This design was run with modified .lib files in place of the original ASAP7 PDK's. Gate delays, capacitances and power were changed (see the excerpt below), so these are not the results of the original ASAP7. The PDK's .lef, .gds and wire RC files are unchanged.

<file path="src/rtl/inst_encoder.sv">
// Packs field-level instruction descriptors into 32-bit MIPS words, buffers them and streams them to instruction memory.
// Define INST_ENCODER_DELAY_SLOT_PAD_EN to write a NOP after every BEQ/J word.
module inst_encoder #(
  parameter int ADDR_W = 8,
  parameter int DEPTH  = 4
) (
  input  logic              clk,
  input  logic              rst,
  input  logic              in_valid,
  output logic              in_ready,
  input  logic [2:0]        in_kind,
  input  logic [1:0]        in_alu_fn,
  input  logic [4:0]        in_rs,
  input  logic [4:0]        in_rt,
  input  logic [4:0]        in_rd,
  input  logic [25:0]       in_imm,
  input  logic              load_base,
  input  logic [ADDR_W-1:0] base_addr,
  output logic              mem_we,
  input  logic              mem_ready,
  output logic [ADDR_W-1:0] mem_addr,
  output logic [31:0]       mem_wdata,
  output logic              err
);

  localparam int PTR_W = $clog2(DEPTH);
  localparam logic [PTR_W:0] FULL = (PTR_W+1)'(DEPTH);

`ifdef INST_ENCODER_DELAY_SLOT_PAD_EN
  typedef enum logic [1:0] {IDLE, WRITE, PAD} state_t;
`else
  typedef enum logic [1:0] {IDLE, WRITE} state_t;
`endif

  state_t            r_state;
  logic              r_we;
  logic [ADDR_W-1:0] r_addr;
  logic [31:0]       r_wdata;
  logic              r_err;
  logic [31:0]       r_mem [DEPTH];
  logic [PTR_W-1:0]  r_wr_ptr;
  logic [PTR_W-1:0]  r_rd_ptr;
  logic [PTR_W:0]    r_count;

  logic [31:0]       w_word;
  logic [5:0]        w_funct;
  logic              w_legal;
  logic              w_push;
  logic              w_pop;
  logic              w_pad;

  always_comb begin
    w_legal = 1'b1;
    w_word  = '0;
    case (in_alu_fn)
      2'd0:    w_funct = 6'b100000;
      2'd1:    w_funct = 6'b100010;
      2'd2:    w_funct = 6'b100100;
      default: w_funct = 6'b100101;
    endcase
    case (in_kind)
      3'd0:    w_word = {6'b000000, in_rs, in_rt, in_rd, 5'b00000, w_funct};
      3'd1:    w_word = {6'b100011, in_rs, in_rt, in_imm[15:0]};
      3'd2:    w_word = {6'b101011, in_rs, in_rt, in_imm[15:0]};
      3'd3:    w_word = {6'b000100, in_rs, in_rt, in_imm[15:0]};
      3'd4:    w_word = {6'b001101, in_rs, in_rt, in_imm[15:0]};
      3'd5:    w_word = {6'b000010, in_imm};
      default: w_legal = 1'b0;
    endcase
  end

  assign in_ready = !rst && (r_count < FULL);
  assign w_push   = in_valid && in_ready && w_legal;

`ifdef INST_ENCODER_DELAY_SLOT_PAD_EN
  assign w_pad = (r_state == WRITE) &&
                 (r_wdata[31:26] == 6'b000100 || r_wdata[31:26] == 6'b000010);
`else
  assign w_pad = 1'b0;
`endif

  // A pad cycle takes the slot a pop would have used; load_base always blocks the pop.
  always_comb begin
    w_pop = 1'b0;
    if (r_state == IDLE)
      w_pop = (r_count != '0) && !load_base;
    else if (mem_ready)
      w_pop = (r_count != '0) && !load_base && !w_pad;
  end

  always_ff @(posedge clk) begin
    if (w_push)
      r_mem[r_wr_ptr] <= w_word;
  end

  always_ff @(posedge clk) begin
    if (rst) begin
      r_wr_ptr <= '0;
      r_rd_ptr <= '0;
      r_count  <= '0;
      r_err    <= 1'b0;
    end else begin
      if (w_push)
        r_wr_ptr <= r_wr_ptr + 1'b1;
      if (w_pop)
        r_rd_ptr <= r_rd_ptr + 1'b1;
      case ({w_push, w_pop})
        2'b10:   r_count <= r_count + 1'b1;
        2'b01:   r_count <= r_count - 1'b1;
        default: r_count <= r_count;
      endcase
      if (in_valid && in_ready && !w_legal)
        r_err <= 1'b1;
    end
  end

  // WRITE and PAD share the completion logic; PAD holds a zero word so it never re-triggers padding.
  always_ff @(posedge clk) begin
    if (rst) begin
      r_state <= IDLE;
      r_we    <= 1'b0;
      r_addr  <= '0;
      r_wdata <= '0;
    end else if (r_state == IDLE) begin
      if (load_base)
        r_addr <= base_addr;
      if (w_pop) begin
        r_wdata <= r_mem[r_rd_ptr];
        r_state <= WRITE;
        r_we    <= 1'b1;
      end
    end else if (mem_ready) begin
      r_addr <= load_base ? base_addr : r_addr + 1'b1;
`ifdef INST_ENCODER_DELAY_SLOT_PAD_EN
      if (w_pad) begin
        r_wdata <= '0;
        r_state <= PAD;
      end else
`endif
      if (w_pop) begin
        r_wdata <= r_mem[r_rd_ptr];
        r_state <= WRITE;
      end else begin
        r_state <= IDLE;
        r_we    <= 1'b0;
      end
    end else if (load_base) begin
      r_addr <= base_addr;
    end
  end

  assign mem_we    = r_we;
  assign mem_addr  = r_addr;
  assign mem_wdata = r_wdata;
  assign err       = r_err;

endmodule

</file>
<file path="config.mk">
export PLATFORM = asap7
export DESIGN_NAME = inst_encoder
export DESIGN_NICKNAME = d
export VERILOG_FILES = /design/src/rtl/inst_encoder.sv
export SDC_FILE = /design/constraint.sdc
export NUM_CORES = 1
export LEC_CHECK = 0
export BUFFER_PORTS_ARGS = -buffer_cell BUFx4_ASAP7_75t_R
export CAP_MARGIN = 20
export CORE_MARGIN = 1.2
export CORE_UTILIZATION = 55
export CORNER = TC
export CTS_BUF_LIST = BUFx8_ASAP7_75t_R
export CTS_CLUSTER_DIAMETER = 30
export DETAILED_ROUTE_END_ITERATION = 10
export PLACE_DENSITY = 0.86
export REMOVE_ABC_BUFFERS = 1
export SLEW_MARGIN = 15
export SYNTH_ARGS = -nofsm -noshare
export SYNTH_HDL_FRONTEND = slang
export SYNTH_SLANG_ARGS = --single-unit
export TC_NLDM_LIB_FILES = /design/modified/asap7sc7p5t_AO_RVT_TT_nldm_211120.lib /design/modified/asap7sc7p5t_INVBUF_RVT_TT_nldm_220122.lib /design/modified/asap7sc7p5t_OA_RVT_TT_nldm_211120.lib /design/modified/asap7sc7p5t_SIMPLE_RVT_TT_nldm_211120.lib /design/modified/asap7sc7p5t_SEQ_RVT_TT_nldm_220123.lib
</file>
<file path="constraint.sdc">
# times in ps, capacitances in fF
create_clock -name clk -period 220 [get_ports clk]
set_clock_uncertainty 15 [all_clocks]
set_input_delay 22 -clock clk [delete_from_list [all_inputs] [get_ports clk]]
set_output_delay 22 -clock clk [all_outputs]
set_load 0.5 [all_outputs]
</file>
<file path="asap7_excerpts/config.mk">
# Excerpt of asap7/config.mk
# A value set with ?= is a default, which the design's own settings replace.
export DONT_USE_CELLS          = *x1p*_ASAP7* *xp*_ASAP7*
export DONT_USE_CELLS          += SDF* ICG*
export IO_PLACER_H             ?= M4
export IO_PLACER_V             ?= M5
export PLACE_DENSITY ?= 0.60
export MIN_ROUTING_LAYER       ?= M2
export MIN_CLK_ROUTING_LAYER   ?= M4
export MAX_ROUTING_LAYER       ?= M7
</file>
<file path="asap7_excerpts/tech.lef">
# Excerpt of asap7/lef/asap7_tech_1x_201209.lef
LAYER M2
  TYPE ROUTING ;
  DIRECTION HORIZONTAL ;
  WIDTH 0.018 ;
  PITCH 0.045 0.036 ;
END M2
LAYER M3
  TYPE ROUTING ;
  DIRECTION VERTICAL ;
  PITCH 0.036 ;
  WIDTH 0.018 ;
END M3
LAYER M4
  TYPE ROUTING ;
  DIRECTION HORIZONTAL ;
  PITCH 0.048 ;
  WIDTH 0.024 ;
END M4
LAYER M5
  TYPE ROUTING ;
  DIRECTION VERTICAL ;
  PITCH 0.048 ;
  WIDTH 0.024 ;
END M5
LAYER M6
  TYPE ROUTING ;
  DIRECTION HORIZONTAL ;
  PITCH 0.064 ;
  WIDTH 0.032 ;
END M6
LAYER M7
  TYPE ROUTING ;
  DIRECTION VERTICAL ;
  PITCH 0.064 ;
  WIDTH 0.032 ;
  TYPE ROUTING ;
  DIRECTION VERTICAL ;
END M7
# Excerpt of asap7/lef/asap7sc7p5t_28_R_1x_220121a.lef
SITE asap7sc7p5t
  CLASS CORE ;
  SIZE 0.054 BY 0.270 ;
END asap7sc7p5t
</file>
<file path="asap7_excerpts/setRC.tcl">
# Excerpt of asap7/setRC.tcl
# kohm/um and fF/um, for estimates until the routed wires are extracted.
set_layer_rc -layer M2 -resistance 4.62311E-02 -capacitance 1.84542E-01
set_layer_rc -layer M3 -resistance 3.63251E-02 -capacitance 1.53955E-01
set_layer_rc -layer M4 -resistance 2.03083E-02 -capacitance 1.89434E-01
set_layer_rc -layer M5 -resistance 1.93005E-02 -capacitance 1.71593E-01
set_layer_rc -layer M6 -resistance 1.18619E-02 -capacitance 1.76146E-01
set_layer_rc -layer M7 -resistance 1.25311E-02 -capacitance 1.47030E-01
set_wire_rc -signal -resistance 3.23151E-02 -capacitance 1.73323E-01
set_wire_rc -clock -resistance 5.13971E-02 -capacitance 1.44549E-01
</file>
<file path="asap7_excerpts/modified/cells.lib">
/* modified .lib: these are not the original PDK's values */
/* An excerpt, not the whole library; the values are the modified ones that the flow read. Cells:
   for some kinds of gate, the type with the most instances after synthesis (run 1). It also covers
   part of the worst setup path after synthesis (run 1). Some of that path's arcs have their delay
   table, with only the index points near the path's slews and loads. Where several tables fit an
   arc's edges, the slowest sets its delay; tables that set no delay on this path are left out. The
   other tables are samples, cut to their first index points. Units and nominal conditions, the same
   in each file, are given once. Everything else is left out. */
/* /design/modified/asap7sc7p5t_AO_RVT_TT_nldm_211120.lib (modified) */
library (asap7sc7p5t_AO_RVT_TT_nldm_211120) {
  delay_model : table_lookup;
  capacitive_load_unit (1,ff);
  leakage_power_unit : "1pW";
  time_unit : "1ps";
  voltage_unit : "1V";
  input_threshold_pct_fall : 50;
  input_threshold_pct_rise : 50;
  nom_voltage : 0.7;
  output_threshold_pct_fall : 50;
  output_threshold_pct_rise : 50;
  slew_lower_threshold_pct_fall : 10;
  slew_lower_threshold_pct_rise : 10;
  slew_upper_threshold_pct_fall : 90;
  slew_upper_threshold_pct_rise : 90;
  lu_table_template (delay_template_7x7_x1) {
    variable_1 : input_net_transition;
    variable_2 : total_output_net_capacitance;
  }
  cell (AO32x1_ASAP7_75t_R) {
    area : 0.11664;
    leakage_power () {
      value : 212.917;
    }
    pin (Y) {
      direction : output;
      function : "(A1 * A2 * A3) + (B1 * B2)";
      timing () {
        related_pin : "A1";
        timing_sense : positive_unate;
        timing_type : combinational;
        cell_rise (delay_template_7x7_x1) {
          index_1 ("5, 10");
          index_2 ("0.72, 1.44");
          values ( \
            "15.4205, 17.9781", \
            "16.3217, 18.9167" \
          );
        }
      }
    }
    pin (A1) {
      direction : input;
      capacitance : 0.592831;
    }
    pin (A2) {
      direction : input;
      capacitance : 0.491909;
    }
    pin (A3) {
      direction : input;
      capacitance : 0.549086;
    }
    pin (B1) {
      direction : input;
      capacitance : 0.5228;
    }
    pin (B2) {
      direction : input;
      capacitance : 0.473337;
    }
  }
}
/* /design/modified/asap7sc7p5t_INVBUF_RVT_TT_nldm_220122.lib (modified) */
library (asap7sc7p5t_INVBUF_RVT_TT_nldm_211120) {
  lu_table_template (delay_template_7x7_x1) {
    variable_1 : input_net_transition;
    variable_2 : total_output_net_capacitance;
  }
  cell (BUFx2_ASAP7_75t_R) {
    area : 0.0729;
    leakage_power () {
      value : 256.481;
    }
    pin (Y) {
      direction : output;
      function : "A";
      timing () {
        related_pin : "A";
        timing_sense : positive_unate;
        timing_type : combinational;
        cell_fall (delay_template_7x7_x1) {
          index_1 ("5, 10");
          index_2 ("2.88, 5.76, 11.52");
          values ( \
            "16.1383, 20.0854, 27.344", \
            "17.4185, 21.3661, 28.6251" \
          );
        }
      }
    }
    pin (A) {
      direction : input;
      capacitance : 0.657163;
    }
  }
  cell (BUFx3_ASAP7_75t_R) {
    area : 0.08748;
    pin (Y) {
      direction : output;
      function : "A";
      timing () {
        related_pin : "A";
        timing_sense : positive_unate;
        timing_type : combinational;
        cell_fall (delay_template_7x7_x1) {
          index_1 ("10, 20, 40");
          index_2 ("5.76, 11.52, 23.04");
          values ( \
            "18.2427, 23.2472, 32.7702", \
            "20.9796, 25.8571, 35.3713", \
            "25.8134, 30.8365, 40.261" \
          );
        }
      }
    }
    pin (A) {
      direction : input;
      capacitance : 0.774396;
    }
  }
  cell (INVx1_ASAP7_75t_R) {
    area : 0.04374;
    leakage_power () {
      value : 69.576;
    }
    pin (Y) {
      direction : output;
      function : "!A";
      timing () {
        related_pin : "A";
        timing_sense : negative_unate;
        timing_type : combinational;
        cell_rise (delay_template_7x7_x1) {
          index_1 ("5, 10");
          index_2 ("0.72, 1.44, 2.88");
          values ( \
            "6.63086, 9.4476, 14.9525", \
            "8.35139, 11.1513, 16.6204" \
          );
        }
      }
    }
    pin (A) {
      direction : input;
      capacitance : 0.830704;
    }
  }
}
/* /design/modified/asap7sc7p5t_OA_RVT_TT_nldm_211120.lib (modified) */
library (asap7sc7p5t_OA_RVT_TT_nldm_211120) {
  lu_table_template (delay_template_7x7_x1) {
    variable_1 : input_net_transition;
    variable_2 : total_output_net_capacitance;
  }
  power_lut_template (power_template_7x7_x1) {
    variable_1 : input_transition_time;
    variable_2 : total_output_net_capacitance;
  }
  cell (OA21x2_ASAP7_75t_R) {
    area : 0.10206;
    leakage_power () {
      value : 435.664;
    }
    pin (Y) {
      direction : output;
      function : "(A1 * B) + (A2 * B)";
      timing () {
        related_pin : "B";
        timing_sense : positive_unate;
        timing_type : combinational;
        when : "(A1 * !A2)";
        cell_rise (delay_template_7x7_x1) {
          index_1 ("5, 10, 20");
          index_2 ("1.44, 2.88");
          values ( \
            "20.2673, 23.6876", \
            "21.3375, 24.7562", \
            "23.4661, 26.8793" \
          );
        }
      }
      internal_power () {
        related_pin : "B";
        when : "(!A1 * A2)";
        rise_power (power_template_7x7_x1) {
          index_1 ("5, 10, 20");
          index_2 ("1.44, 2.88");
          values ( \
            "0.140738, 0.147539", \
            "0.137738, 0.144334", \
            "0.134347, 0.137401" \
          );
        }
      }
    }
    pin (A1) {
      direction : input;
      capacitance : 0.693355;
    }
    pin (A2) {
      direction : input;
      capacitance : 0.731114;
    }
    pin (B) {
      direction : input;
      capacitance : 0.715817;
    }
  }
}
/* /design/modified/asap7sc7p5t_SIMPLE_RVT_TT_nldm_211120.lib (modified) */
library (asap7sc7p5t_SIMPLE_RVT_TT_nldm_211120) {
  lu_table_template (delay_template_7x7_x1) {
    variable_1 : input_net_transition;
    variable_2 : total_output_net_capacitance;
  }
  power_lut_template (power_template_7x7_x1) {
    variable_1 : input_transition_time;
    variable_2 : total_output_net_capacitance;
  }
  cell (AND2x2_ASAP7_75t_R) {
    area : 0.08748;
    leakage_power () {
      value : 226.177;
    }
    pin (Y) {
      direction : output;
      function : "(A * B)";
      timing () {
        related_pin : "A";
        timing_sense : positive_unate;
        timing_type : combinational;
        cell_rise (delay_template_7x7_x1) {
          index_1 ("5, 10");
          index_2 ("1.44, 2.88, 5.76");
          values ( \
            "16.8746, 19.9862, 25.3924", \
            "17.9264, 21.0287, 26.4557" \
          );
        }
      }
    }
    pin (A) {
      direction : input;
      capacitance : 0.483326;
    }
    pin (B) {
      direction : input;
      capacitance : 0.526322;
    }
  }
  cell (NAND2x1_ASAP7_75t_R) {
    area : 0.08748;
    leakage_power () {
      value : 151.451;
    }
    pin (Y) {
      direction : output;
      function : "(!A) + (!B)";
      timing () {
        related_pin : "A";
        timing_sense : negative_unate;
        timing_type : combinational;
        cell_fall (delay_template_7x7_x1) {
          index_1 ("20, 40, 80");
          index_2 ("1.44, 2.88");
          values ( \
            "9.72427, 13.0149", \
            "12.0687, 15.9153", \
            "15.1795, 20.1022" \
          );
        }
      }
      timing () {
        related_pin : "B";
        timing_sense : negative_unate;
        timing_type : combinational;
        cell_rise (delay_template_7x7_x1) {
          index_1 ("20, 40");
          index_2 ("0.72, 1.44");
          values ( \
            "9.84822, 12.4171", \
            "13.1542, 16.6591" \
          );
        }
      }
      internal_power () {
        related_pin : "B";
        rise_power (power_template_7x7_x1) {
          index_1 ("5, 10, 20");
          index_2 ("0.72, 1.44, 2.88");
          values ( \
            "0.190017, 0.197576, 0.203698", \
            "0.182542, 0.188464, 0.195314", \
            "0.175147, 0.179653, 0.186478" \
          );
        }
      }
    }
    pin (A) {
      direction : input;
      capacitance : 1.24763;
    }
    pin (B) {
      direction : input;
      capacitance : 1.24782;
    }
  }
  cell (NOR2x1_ASAP7_75t_R) {
    area : 0.08748;
    leakage_power () {
      value : 164.946;
    }
    pin (Y) {
      direction : output;
      function : "(!A * !B)";
      timing () {
        related_pin : "A";
        timing_sense : negative_unate;
        timing_type : combinational;
        cell_rise (delay_template_7x7_x1) {
          index_1 ("5, 10, 20");
          index_2 ("0.72, 1.44, 2.88");
          values ( \
            "5.69764, 7.42002, 10.8131", \
            "6.6207, 8.35668, 11.7674", \
            "8.08626, 10.018, 13.447" \
          );
        }
      }
    }
    pin (A) {
      direction : input;
      capacitance : 0.921251;
    }
    pin (B) {
      direction : input;
      capacitance : 0.935806;
    }
  }
  cell (OR3x1_ASAP7_75t_R) {
    area : 0.08748;
    leakage_power () {
      value : 241.039;
    }
    pin (Y) {
      direction : output;
      function : "(A) + (B) + (C)";
    }
    pin (A) {
      direction : input;
      capacitance : 0.703896;
    }
    pin (B) {
      direction : input;
      capacitance : 0.658144;
    }
    pin (C) {
      direction : input;
      capacitance : 0.658484;
    }
  }
  cell (OR4x1_ASAP7_75t_R) {
    area : 0.10206;
    pin (Y) {
      direction : output;
      function : "(A) + (B) + (C) + (D)";
      timing () {
        related_pin : "C";
        timing_sense : positive_unate;
        timing_type : combinational;
        cell_fall (delay_template_7x7_x1) {
          index_1 ("10, 20");
          index_2 ("0.72, 1.44");
          values ( \
            "26.6559, 29.5868", \
            "28.1115, 31.0533" \
          );
        }
      }
    }
    pin (A) {
      direction : input;
      capacitance : 0.709448;
    }
    pin (B) {
      direction : input;
      capacitance : 0.656707;
    }
    pin (C) {
      direction : input;
      capacitance : 0.651855;
    }
    pin (D) {
      direction : input;
      capacitance : 0.675006;
    }
  }
  cell (TIELOx1_ASAP7_75t_R) {
    area : 0.04374;
    leakage_power () {
      value : 3.11251;
    }
    pin (L) {
      direction : output;
      function : "0";
    }
  }
  cell (XNOR2x2_ASAP7_75t_R) {
    area : 0.16038;
    leakage_power () {
      value : 468.343;
    }
    pin (Y) {
      direction : output;
      function : "(A * B) + (!A * !B)";
      timing () {
        related_pin : "A";
        timing_sense : positive_unate;
        timing_type : combinational;
        when : "B";
        cell_rise (delay_template_7x7_x1) {
          index_1 ("5, 10, 20");
          index_2 ("1.44, 2.88");
          values ( \
            "13.183, 15.4078", \
            "13.8781, 16.1026", \
            "15.2315, 17.4487" \
          );
        }
      }
    }
    pin (A) {
      direction : input;
      capacitance : 1.26445;
    }
    pin (B) {
      direction : input;
      capacitance : 1.22245;
    }
  }
}
/* /design/modified/asap7sc7p5t_SEQ_RVT_TT_nldm_220123.lib (modified) */
library (asap7sc7p5t_SEQ_RVT_TT_nldm_220123) {
  lu_table_template (delay_template_7x7) {
    variable_1 : input_net_transition;
    variable_2 : total_output_net_capacitance;
  }
  power_lut_template (passive_power_template_7x1) {
    variable_1 : input_transition_time;
  }
  cell (DFFHQNx1_ASAP7_75t_R) {
    area : 0.2916;
    leakage_power () {
      value : 523.8;
    }
    pin (QN) {
      direction : output;
      function : "IQN";
      timing () {
        related_pin : "CLK";
        timing_sense : non_unate;
        timing_type : rising_edge;
        cell_rise (delay_template_7x7) {
          index_1 ("5, 10");
          index_2 ("2.88, 5.76");
          values ( \
            "36.4139, 44.5315", \
            "37.471, 45.5875" \
          );
        }
      }
    }
    pin (CLK) {
      direction : input;
      capacitance : 0.493725;
      internal_power () {
        when : "(!D * !QN)";
        fall_power (passive_power_template_7x1) {
          index_1 ("5, 10, 20");
          values ( \
            "0.464808, 0.462028, 0.45725" \
          );
        }
      }
    }
    pin (D) {
      direction : input;
      capacitance : 0.581175;
    }
    ff (IQN,IQNN) {
      clocked_on : "CLK";
      next_state : "!D";
    }
  }
}
</file>
# results with the modified .lib
# [After elaboration in Yosys (flattened, before gate mapping)]
# Memory sizes are Yosys's and may differ from the RTL's. A register that Yosys moved wholly into a read port is not among the register bits.
# Cells that the tools add are included.
[classes] add_sub_neg=5 mul=0 n_div=0 n_lt_le_gt_ge=1 n_eq_ne=11 n_shift=0 mux=25 bitwise=0 n_reduce_logical=17
[ops] op="32-bit one-hot mux with 6 select lines" count=1
[ops] op="32-bit two-way mux" count=3
[ops] op="8-bit two-way mux" count=4
[ops] op="1-bit two-way mux" count=10
[ops] op="2-bit two-way mux" count=5
[ops] op="3-bit one-hot mux with 3 select lines" count=1
[ops] op="8-bit by 1-bit adder with 8-bit output (second input constant)" count=1
[ops] op="3-bit by 2-bit equality test with 1-bit output (second input constant)" count=2
[ops] op="3-bit equality test (second input constant)" count=2
[ops] op="3-bit one-hot mux with 2 select lines" count=1
[ops] op="6-bit OR reduction" count=1
[ops] op="1-bit logical AND" count=5
[ops] op="2-bit by 1-bit adder with 2-bit output (second input constant)" count=2
[ops] op="2-bit by 1-bit equality test with 1-bit output (second input constant)" count=2
[ops] op="2-bit equality test (second input constant)" count=2
[ops] op="2-bit zero test" count=2
[ops] op="2-bit nonzero test" count=2
[ops] op="3-bit by 1-bit adder with 3-bit output (second input constant)" count=1
[ops] op="3-bit by 1-bit equality test with 1-bit output (second input constant)" count=1
[ops] op="1-bit zero test" count=3
[ops] op="3-bit zero test" count=1
[ops] op="3-bit less-than comparator (second input constant)" count=1
[ops] op="3-bit AND reduction" count=1
[ops] op="3-bit nonzero test" count=1
[ops] op="4 further kinds" count=4
[totals] regBits=51 latch_bits=0 mem_bits_rw=128 romBits=0 word_cells=68 memories=1
[memory_table] name="r_mem" words=4 width=32 read_ports=1 rd_ports_with_merged_regs=1 write_ports=1 line_no="40" rtl="logic [31:0] r_mem [DEPTH];"

# [Longest topological paths before layout]
# Gate-level depths: netlist (run 1).
[depth] depth_word=7 depth_mapped=7

# [Worst setup path after synthesis (run 1)]
# No wires, ideal clock.
[synth_path] path_kind="register to register" from="reg r_count[2]" to="mem r_mem[3][5]" setup_time_ps=10.5 t_arrival_ps=164.1 required_time_ps=194.5 setup_slack_ps=30.4 stages_incl_launch_ff=7 path_buffers=2 period_less_slack_ps=189.6 cell_sequence="DFFHQNx1 -> NAND2x1 -> OR4x1 -> BUFx2 -> BUFx3 -> NAND2x1 -> OA21x2"
[synth_between] elab_chain_len=6
[synth_rtl] item="start: declaration" line_no="43" rtl="logic [PTR_W:0] r_count;"
[synth_rtl] item="start signal: assignment" line_no="108" rtl="2'b10: r_count <= r_count + 1'b1;"
[synth_rtl] item="start signal: assignment" line_no="109" rtl="2'b01: r_count <= r_count - 1'b1;"
[synth_rtl] item="start signal: assignment" line_no="110" rtl="default: r_count <= r_count;"
[synth_rtl] item="3-bit less-than comparator" line_no="72" rtl="assign in_ready = !rst && (r_count < FULL);"
[synth_rtl] item="1-bit logical AND" line_no="72"
[synth_rtl] item="1-bit logical AND (2 in a row)" line_no="73" rtl="assign w_push = in_valid && in_ready && w_legal;"
[synth_rtl] item="1-bit two-way mux" line_no="92" rtl="if (w_push)"
[synth_rtl] item="1-bit two-way mux (implied by the code)" line_no="93" rtl="r_mem[r_wr_ptr] <= w_word;"
[synth_rtl] item="end: declaration" line_no="40"
# Every way passes these cells.

# [Worst setup path after layout (run 1)]
[layout_path] from="reg r_count[2]" to="mem r_mem[2][22]"
# The elaborated chain is that of the path after synthesis.

# [Use of the excerpt's cells after synthesis (run 1)]
[synth_cells_by_type] cell_type="NAND2x1" count=190 area_um2=16.621
[synth_cells_by_type] cell_type="DFFHQNx1" count=175 area_um2=51.030
[synth_cells_by_type] cell_type="OA21x2" count=129 area_um2=13.166
[synth_cells_by_type] cell_type="INVx1" count=119 area_um2=5.205
[synth_cells_by_type] cell_type="BUFx2" count=40 area_um2=2.916
[synth_cells_by_type] cell_type="OR3x1" count=37 area_um2=3.237
[synth_cells_by_type] cell_type="AO32x1" count=22 area_um2=2.566
[synth_cells_by_type] cell_type="BUFx3" count=21 area_um2=1.837
[synth_cells_by_type] cell_type="AND2x2" count=20 area_um2=1.750
[synth_cells_by_type] cell_type="OR4x1" count=6 area_um2=0.612
[synth_cells_by_type] cell_type="NOR2x1" count=5 area_um2=0.437
[synth_cells_by_type] cell_type="XNOR2x2" count=3 area_um2=0.481
[synth_cells_by_type] cell_type="TIELOx1" count=1 area_um2=0.044
[synth_cells_by_type] cell_type="types not in the excerpt (21)" count=154 area_um2=18.881
[synth_cells_by_type] cell_type="total" count=922 area_um2=118.783

# [Slew, load and delay along the worst setup path after synthesis (run 1)]
# No wires, ideal clock.
[synth_launch] path_kind="register to register" launch_clk_at_ps=0.0
[synth_arcs] cell_type="DFFHQNx1" arc="CLK->QN" edge_in_out="rise->rise" input_transition_ps=0.0 fanout=6 load_cap_fF=4.86 arc_delay_ps=40.9 out_arrival_ps=40.9
[synth_arcs] cell_type="NAND2x1" arc="A->Y" edge_in_out="rise->fall" input_transition_ps=32.5 fanout=4 load_cap_fF=2.61 arc_delay_ps=14.1 out_arrival_ps=55.1
[synth_arcs] cell_type="OR4x1" arc="C->Y" edge_in_out="fall->fall" input_transition_ps=16.4 fanout=1 load_cap_fF=0.66 arc_delay_ps=27.3 out_arrival_ps=82.4
[synth_arcs] cell_type="BUFx2" arc="A->Y" edge_in_out="fall->fall" input_transition_ps=9.8 fanout=9 load_cap_fF=8.04 arc_delay_ps=24.2 out_arrival_ps=106.6
[synth_arcs] cell_type="BUFx3" arc="A->Y" edge_in_out="fall->fall" input_transition_ps=23.3 fanout=10 load_cap_fF=12.48 arc_delay_ps=27.5 out_arrival_ps=134.1
[synth_arcs] cell_type="NAND2x1" arc="B->Y" edge_in_out="fall->rise" input_transition_ps=24.2 fanout=1 load_cap_fF=0.72 arc_delay_ps=10.5 out_arrival_ps=144.6
[synth_arcs] cell_type="OA21x2" arc="B->Y" edge_in_out="rise->rise" input_transition_ps=11.2 fanout=1 load_cap_fF=0.58 arc_delay_ps=19.6 out_arrival_ps=164.1
[synth_capture] t_arrival_ps=164.1 required_time_ps=194.5 setup_slack_ps=30.4

# results with the modified .lib
==> results of run 1 <==
-- registers in the layout, indices dropped and copies added, names as in the netlist, named ones only --
name	count
r_rd_ptr	2
r_state	1
mem_addr	8
err	1
mem_we	1
mem_wdata	31
r_mem	124
r_count	3
r_wr_ptr	2
-- what timing repair did --
| item | 4_1_cts | 5_1_grt |
|---|---|---|
| setup buffers | 0 | 0 |
| hold buffers | 19 | 1 |
| endpoints found under the hold margin | 9 | 1 |
-- cell type report --
type | count | area [sq um]
clock buffers | 18 | 3.15
clock inverters | 13 | 0.948
fillers | 1040 | 75.2
inverters | 119 | 5.21
multi-input cells | 558 | 56.0
flip-flops and latches | 175 | 51.1
well taps | 106 | 3.09
tie cells | 1 | 0.0437
repair buffers | 147 | 14.7
-- critical path, cell delays in order (launching register included) --
cell	delay [ps]
DFFHQNx1	46
NAND2x1	17
OR4x1	39
BUFx6f	25
NAND2x1	17
OA21x2	21
-- metrics by stage --
step	setup WS, ps	util [%]	cells	TNS [ps]	total power (W)
2_1_floorplan	-237	-	853	-21309	0.00184
3_3_place_gp	12.6	61.4	1086	0	0.00200
3_5_place_dp	9.33	61.4	1086	0	0.00201
4_1_cts	18.4	64.1	1136	0	0.00268
5_1_grt	12.1	64.1	1137	0	0.00275
6_report	11.4	64.1	1137	0	0.00267
-- worst max path at each step --
stage / end / slack (ps) / from / depth (start not counted)
finish: r_mem[2][22]$_DFFE_PP_ / 11 / r_count[2]$_SDFFE_PP0P_ / 5
global placement: r_mem[0][8]$_DFFE_PP_ / 13 / in_kind[1] / 6
global route: mem_wdata[19]$_SDFFE_PP0P_ / 12 / flop / 5
floorplan: mem_wdata[0]$_SDFFE_PP0P_ / -237 / flop / 3
CTS: mem_wdata[24]$_SDFFE_PP0P_ / 18 / flop / 5
detailed placement: r_mem[0][13]$_DFFE_PP_ / 9 / in_kind[1] / 6
-- power groups by stage --
stage / Combinational (W) / Clock [W] / Sequential, W
after CTS: 0.000787 / 0.000674 / 0.00121
final: 0.000786 / 0.000670 / 0.00121
after global routing: 0.000826 / 0.000700 / 0.00122
after detailed placement: 0.000777 / 0 / 0.00123
after floorplan: 0.000599 / 0 / 0.00124
after global placement: 0.000767 / 0 / 0.00123
-- layout by cell type (no fill, tap or decap), types with 10 or more instances in the layout --
cell,synthesis,final
OA211x2,94,94
BUFx8,0,18
BUFx3,21,16
NAND2x1,190,190
BUFx6f,3,10
BUFx2,40,20
OR3x1,37,37
AO32x1,22,22
AND2x2,20,20
DFFHQNx1,175,174
INVx1,119,119
AO21x1,11,11
OA21x2,129,129
BUFx4,0,100
AND3x1,10,10
-- cells by family after synthesis --
kind of cell,Yosys count,synth area share [%]
AO/OA/AOI/OAI,276,25.8
XOR/XNOR,4,0.540
buffers and inverters,188,9.86
flip-flops,175,43.0
other,1,0.0368
AND/OR/NAND/NOR,278,20.8
-- metal layers --
layer / vias up / part of all wire (%) / global-route usage (%)
M1: 3278 / - / -
M2: 4370 / 40 / 22.9
M3: 463 / 46 / 18.1
M4: 60 / 11 / 2.95
M5: 0 / 2.6 / 2.45
M6: 0 / 0 / 0
M7: - / 0 / 0
==> impl_metrics.csv, run 1 <==
group,metric,value,unit
status,status,"completed",
layout,fin_area,134,sq um
power_and_ir_drop,combinationalPowerShare,29.5,%
power_and_ir_drop,peakVddDrop,6.63,mV
cts,clk_latency,50,ps
critical_path,cp-end-kind,"flop",
synthesis,yosys_most_used_dff,"DFFHQNx1",
sta,finalHoldViolations,0,
power_and_ir_drop,clkPwrFrac,25.1,%
power_and_ir_drop,switching_share,32.9,%
sta,rsz0062_at_grt,"false",
layout,syn2layout_area_growth,13.0,%
layout,n_antenna_cell,0,
synthesis,synth.cell_area,119,sq um
synthesis,syn_inst,922,
drt,wl_m2,892,microns
floorplan,core,209,sq um
floorplan,dieHeight,17.1,microns
critical_path,crit_arrival,234,ps
power_and_ir_drop,p_seq_share,45.4,%
drt,dr_wl_m4,245,microns
drt,route.vias.total,8171,
global_routing,grt_use_total,9.48,%
drt,ant_nets,0,
synthesis,synth_area_per_cell,0.129,sq um
cts,path_clk_slew,14,ps
place,portBuffers,100,
drt,wl_per_cell,1.97,microns
drt,totalWireLength,2240,microns
cts,cts_made_buffers,17,
drt,drt_iter0_drc,270,
sta,drv_slew,0,
hold_path,whs_path_depth,4,
cts,h-tree-depth,4,
floorplan,initial_utilization,56.7,%
synthesis,synth_most_common_cell,"NAND2x1",
drt,wl_m3,1040,microns
synthesis,synth_top_cells_by_count,"NAND2x1, DFFHQNx1, OA21x2, INVx1, OA211x2",
layout,finalNetCount,1078,
global_routing,grt_pass1_wl,3600,microns
critical_path,r2r_end,"r_mem[2][22]$_DFFE_PP_",
sta,relSlewSlack,73.9,%
critical_path,path_max_fanout,32,
critical_path,r2r-start,"r_count[2]$_SDFFE_PP0P_",
floorplan,rows,53,
power_and_ir_drop,intPower,0.00179,W
global_routing,grt-ovfl-total,0,
cts,cts-root-buf,"BUFx8",
drt,vias_per_cell,7.19,
hold_path,hold_class,"input port to flop",
cts,cts_tree,"built",
floorplan,die_w,17.1,microns
synthesis,ys_types,34,
drt,drc,0,
drt,drtPass1Iterations,4,
cts,post_cts_resized,0,
synthesis,synth-async-reset-ratio,0,%
power_and_ir_drop,switchingPower,0.000879,W
place,place_area,129,sq um
synthesis,yosysTopAreaCellShare,43.0,%
sta,fmax,4790,MHz
hold_path,min_to,"mem_addr[1]$_SDFF_PP0_",
sta,holdWs,2.65,ps
power_and_ir_drop,power_density,19900,mW/mm^2
synthesis,synth_top_area_cell,"DFFHQNx1",
global_routing,grt_pass1_vias,7425,
sta,finalCritPeriodShare,94.8,%
place,hpwl,1510,microns
critical_path,critPathLaunchType,"flop",
run,cap_viol_max_count,0,
synthesis,ys_seq_area_share,43.0,%
power_and_ir_drop,leakagePower,262,nW
sta,worstMarginPinSlew,83.6,ps
synthesis,synth.area.top_cells,"DFFHQNx1, NAND2x1, OA21x2",
floorplan,dieArea,292,sq um
cts,clock_sinks,175,
layout,layout-drive-gt1-share,42.3,%
global_routing,grt_max_degree,48,
cts,clockBufferDepth,2,
critical_path,path_class,"flop to flop",
critical_path,cp_data_required_time,245,ps
place,gp_congestion,0.543,
hold_path,hold_start,"load_base",
synthesis,ys_ff_latch,175,
critical_path,reg2reg_depth,5,
sta,finalCriticalPeriod,209,ps
critical_path,reg2reg_setup_slack,11,ps
sta,setup_viol,0,
synthesis,yosys_warnings,1,
floorplan,pin_count,102,
No activity file was read; power rests on OpenSTA's default activity.
==> run 2: changes to the inputs <==
--- a/config.mk
+++ b/config.mk
@@ -7,6 +7,7 @@
 export LEC_CHECK = 0
 export BUFFER_PORTS_ARGS = -buffer_cell BUFx4_ASAP7_75t_R
 export CAP_MARGIN = 20
+export CORE_ASPECT_RATIO = 0.8
 export CORE_MARGIN = 1.2
 export CORE_UTILIZATION = 55
 export CORNER = TC
# results with the modified .lib
==> run 2 against run 1 <==
The flow now finishes with violations (negative setup slack). Critical path depth is 1 lower. Non-clock buffer count is 3 higher. First-iteration DRC count is 27% lower. Maximum frequency is 8.4% lower.
==> impl_metrics.csv, run 2 (synthesized netlist as in run 1, its figures left out) <==
group,metric,value,unit
critical_path,reg2reg_depth,4,
power_and_ir_drop,power,0.00267,W
drt,ant_nets,0,
layout,fillers,1024,
sta,holdWs,2.01,ps
sta,setup_viol,5,
cts,post_cts_resized,0,
drt,drtPass1Iterations,4,
floorplan,core,212,sq um
place,place_area,129,sq um
status,violations,"negative setup slack",
place,gp_congestion,0.545,
layout,finalNetCount,1081,
floorplan,dieHeight,15.5,microns
cts,clock_sinks,175,
floorplan,pin_count,102,
place,portBuffers,100,
critical_path,cp_data_required_time,248,ps
floorplan,die_w,18.8,microns
cts,cts_made_buffers,17,
power_and_ir_drop,leakagePower,263,nW
hold_path,whs_path_depth,3,
cts,h-tree-depth,4,
layout,finalNonFillerCells,1129,
hold_path,hold_class,"input port to flop",
sta,drv_slew,0,
drt,dr_wl_m4,233,microns
run,cap_viol_max_count,0,
sta,fin_setup_tns,-32.7,ps
critical_path,reg2reg_setup_slack,-8,ps
drt,drc,0,
cts,path_clk_slew,14,ps
cts,cts-root-buf,"BUFx8",
global_routing,grt_pass1_vias,7540,
sta,relSlewSlack,66.9,%
hold_path,min_to,"mem_addr[2]$_SDFF_PP0_",
global_routing,grt_pass1_wl,3630,microns
sta,fin_ws,-7.66,ps
drt,drt_iter0_drc,197,
hold_path,hold_start,"base_addr[2]",
place,hpwl,1510,microns
sta,fmax,4390,MHz
critical_path,crit_arrival,256,ps
layout,mostFrequentLayoutCells,"NAND2x1, DFFHQNx1, OA21x2",
critical_path,critPathLaunchType,"flop",
layout,layout-drive-gt1-share,42.1,%
cts,cts_tree,"built",
sta,finalCritPeriodShare,103,%
floorplan,initial_utilization,56.0,%
layout,largest_reg_flops,124,
critical_path,r2r_end,"mem_wdata[25]$_SDFFE_PP0P_",
layout,regMostFlops,"r_mem",
power_and_ir_drop,power_density,19900,mW/mm^2
layout,final_common_cell,"NAND2x1",
cts,clk_latency,49,ps
drt,route.vias.total,8175,
sta,worstMarginPinSlew,106,ps
floorplan,dieArea,293,sq um
critical_path,path_class,"flop to flop",
layout,n_antenna_cell,0,
global_routing,grt_max_degree,45,
drt,totalWireLength,2250,microns
sta,rsz0062_at_grt,"false",
global_routing,grt_use_total,9.28,%
global_routing,grt-ovfl-total,0,
status,status,"complete, but fails checks",
drt,wl_m3,1050,microns
drt,wl_per_cell,1.99,microns
cts,clockBufferDepth,2,
drt,vias_per_cell,7.24,
critical_path,path_max_fanout,44,
power_and_ir_drop,peakVddDrop,11.3,mV
critical_path,cp-end-kind,"flop",
place,dp.cells,1077,
layout,fin_area,134,sq um
sta,finalHoldViolations,0,
sta,finalCriticalPeriod,228,ps
layout,syn2layout_area_growth,13.1,%
floorplan,rows,48,
drt,wl_m2,898,microns
drt,routed.top_layer,"M5",
-- run 2: cell types whose count changed in the layout (fill, tap and decap cells not counted), sizes merged --
cell  delta
BUF      +6
INV      -4
-- run 2: power by group --
part           internal [W]  total, W  switching (W)
registers           0.00104   0.00122       0.000175
clock network      0.000335  0.000671       0.000336
logic              0.000453  0.000788       0.000335
total               0.00183   0.00267       0.000846
-- run 2: critical path: stages (launching register included) --
cell	delay (ps)
DFFHQNx3	51
BUFx6f	24
OA211x2	52
OR3x1	21
OA211x2	31
-- run 2: stage by stage --
step	utilization (%)	worst slack, ps
6_report	63.4	-7.66
2_1_floorplan	-	-237
5_1_grt	63.4	7.01
3_5_place_dp	60.6	14.3
4_1_cts	63.4	17.5
3_3_place_gp	60.6	16.7
-- run 2: how the worst max path moves through the flow --
| stage | start | end | slack [ps] | cells after the start |
|---|---|---|---|---|
| floorplan | flop | mem_wdata[0]$_SDFFE_PP0P_ | -237 | 3 |
| global placement | in_kind[2] | r_mem[3][13]$_DFFE_PP_ | 17 | 6 |
| detailed placement | in_kind[2] | r_mem[3][13]$_DFFE_PP_ | 14 | 6 |
| CTS | flop | mem_wdata[20]$_SDFFE_PP0P_ | 18 | 5 |
| global route | r_count[2]$_SDFFE_PP0P_ | r_mem[3][11]$_DFFE_PP_ | 7 | 5 |
| finish | flop | mem_wdata[25]$_SDFFE_PP0P_ | -8 | 4 |
-- run 2: cell type report --
cell class | instances | area, sq um | share of cell area (%)
Tie cell | 1 | 0.0437 | 0.0326
Multi-Input combinational cell | 558 | 56.0 | 41.7
Clock buffer | 21 | 3.67 | 2.73
Sequential cell | 175 | 51.1 | 38.0
Timing Repair Buffer | 150 | 15.1 | 11.2
Clock inverter | 9 | 0.496 | 0.369
Inverter | 119 | 5.21 | 3.87
Tap cell | 96 | 2.80 | 2.08
-- run 2: timing repair --
item,CTS,global route
hold buffers,22,0
setup buffers,0,0
endpoints found under the hold margin,9,0
-- run 2: per-layer routing --
layer / up-vias / global-route usage, %
M7: - / 0
M6: 0 / 0
M5: 0 / 2.50
M4: 73 / 2.43
M3: 481 / 17.9
M2: 4338 / 22.4
M1: 3283 / -
==> run 3: changes to the inputs <==
--- a/config.mk
+++ b/config.mk
@@ -16,6 +16,7 @@
 export DETAILED_ROUTE_END_ITERATION = 10
 export PLACE_DENSITY = 0.86
 export REMOVE_ABC_BUFFERS = 1
+export SETUP_SLACK_MARGIN = 50.0
 export SLEW_MARGIN = 15
 export SYNTH_ARGS = -nofsm -noshare
 export SYNTH_HDL_FRONTEND = slang
# results with the modified .lib
==> run 3 against run 2 <==
The flow now finishes without violations. Register-to-register slack better by 23 ps. Global-route usage is 3.4 points higher. Sequential power is 5% higher. Maximum frequency is 11% higher. Flip-flop and latch count stayed put. Combinational power is 19% higher. Worst hold slack better by 3.7 ps. Non-clock buffer count is 77 higher. Largest power group unchanged. Critical path depth stayed put. Core utilization is 9.8 points higher. Critical path type unchanged.
==> impl_metrics.csv, run 3 (synthesized netlist as in run 1, its figures left out) <==
group,metric,value,unit
status,status,"completed",
critical_path,path_max_fanout,31,
place,hpwl,1510,microns
critical_path,cp_cell_sequence,"BUFx3, OA211x2, OR3x1, OA211x2",
critical_path,cp_slowest_cell,"OA211x2",
sta,rsz0062_at_grt,"true",
drt,drt_iter0_drc,300,
layout,finalNetCount,1159,
sta,setup_viol,0,
drt,route.vias.total,9586,
sta,drv_slew,0,
power_and_ir_drop,power_density,18700,mW/mm^2
cts,clock_sinks,175,
sta,finalHoldViolations,0,
drt,drtPass1Iterations,6,
global_routing,grt_pass1_vias,8584,
place,gp_congestion,0.545,
drt,ant_nets,0,
sta,finalCriticalPeriod,204,ps
place,portBuffers,100,
sta,fmax,4900,MHz
drt,vias_per_cell,7.94,
power_and_ir_drop,peakVddDrop,11.3,mV
layout,final_common_cell,"DFFHQNx1",
floorplan,die_w,18.8,microns
power_and_ir_drop,leakagePower,357,nW
layout,regMostFlops,"r_mem",
drt,wl_per_cell,2.85,microns
drt,drc,0,
cts,cts_made_buffers,17,
global_routing,grt_max_degree,32,
power_and_ir_drop,power,0.00290,W
critical_path,cp_data_required_time,250,ps
hold_path,hold_class,"input port to flop",
cts,clockBufferDepth,2,
global_routing,grt_pass1_wl,4710,microns
sta,worstMarginPinSlew,78.2,ps
floorplan,core,212,sq um
critical_path,slowest_delay,52,ps
floorplan,dieHeight,15.5,microns
cts,cts_tree,"built",
sta,relSlewSlack,75.6,%
critical_path,critPathLaunchType,"flop",
sta,finalCritPeriodShare,92.9,%
critical_path,reg2reg_setup_slack,16,ps
layout,post-route-util,73.2,%
critical_path,path_class,"flop to flop",
critical_path,cp-end-kind,"flop",
global_routing,grt-ovfl-total,0,
floorplan,pin_count,102,
layout,mostFrequentLayoutCells,"DFFHQNx1, OA21x2, INVx1",
place,dp.cells,1077,
layout,syn2layout_area_growth,30.6,%
layout,largest_reg_flops,124,
global_routing,grt_use_total,12.7,%
cts,h-tree-depth,4,
layout,finalNonFillerCells,1207,
floorplan,dieArea,293,sq um
layout,fillers,746,
floorplan,rows,48,
run,cap_viol_max_count,0,
critical_path,cpMostUsedCell,"OA211x2",
layout,n_antenna_cell,0,
cts,cts-root-buf,"BUFx8",
critical_path,crit_arrival,234,ps
floorplan,initial_utilization,56.0,%
cts,path_clk_slew,13,ps
drt,totalWireLength,3430,microns
cts,clk_latency,50,ps
layout,layout-drive-gt1-share,54.6,%
==> run 3: cell types whose count changed in the layout (fill, tap and decap cells not counted), moves of 4 or more <==
| cell | before | now |
|---|---|---|
| NAND2x1 | 190 | 108 |
| NAND2x2 | 0 | 82 |
| BUFx12f | 0 | 38 |
| BUFx6f | 14 | 33 |
| BUFx3 | 14 | 29 |
| INVx1 | 122 | 117 |
| INVx2 | 5 | 10 |
| OR4x1 | 6 | 2 |
| OR4x2 | 0 | 4 |
==> run 3: where the power goes <==
group	switching (W)	internal [W]	leakage (nW)
combinational	0.000398	0.000540	258
clock	0.000352	0.000335	9.98
sequential	0.000235	0.00104	89.2
==> run 3: final timing paths <==
kind	end	cells after the start	from
worst max register to register	mem_wdata[27]$_SDFFE_PP0P_	4	flop
worst min register to register	r_mem[2][5]$_DFFE_PP_	2	r_mem[2][5]$_DFFE_PP_
worst min-delay path	mem_addr[6]$_SDFF_PP0_	4	base_addr[6]
worst max-delay path	mem_wdata[27]$_SDFFE_PP0P_	4	flop
==> run 3: worst max-delay path: cells and delay by family, from the launching register on <==
kind,cells,cell delay [ps]
AOI/OAI and AO/OA,2,85
buffers and inverters,1,34
DFF,1,35
and+or+nand+nor,1,23
==> run 3: timing repair <==
item,CTS,global route
endpoints found under the setup margin,167,173
pin swaps,12,13
hold buffers,18,2
setup buffers,27,11
hold endpoints to repair,9,2
cloned,39,3
resized for setup,198,62
==> run 3: final cells by class <==
type / count / area, sq um / share of cell area (%)
Tie cell: 1 / 0.0437 / 0.0282
Tap cell: 96 / 2.80 / 1.80
Sequential cell: 175 / 51.1 / 32.9
Inverter: 119 / 5.28 / 3.40
Timing Repair Buffer: 227 / 30.6 / 19.7
Multi-Input combinational cell: 559 / 61.2 / 39.4
Clock buffer: 21 / 3.67 / 2.37
Clock inverter: 9 / 0.496 / 0.319
==> run 3: metal layers <==
layer	up-vias	wire [microns]	GRT usage [%]
M1	3440	-	-
M2	5116	1090	27.8
M3	883	1700	26.2
M4	143	492	3.81
M5	2	150	3.81
M6	2	0	0
M7	-	1	0
==> run 3: stage by stage <==
step | area (sq um) | worst slack, ps | TNS (ps) | hold slack [ps]
2_1_floorplan | 112 | -237 | -21309 | 3.98
3_3_place_gp | 129 | 16.7 | 0 | 25.9
3_5_place_dp | 129 | 14.3 | 0 | 26.0
4_1_cts | 150 | 25.1 | 0 | 0.189
5_1_grt | 155 | 15.4 | 0 | 4.12
6_report | 155 | 15.7 | 0 | 5.68
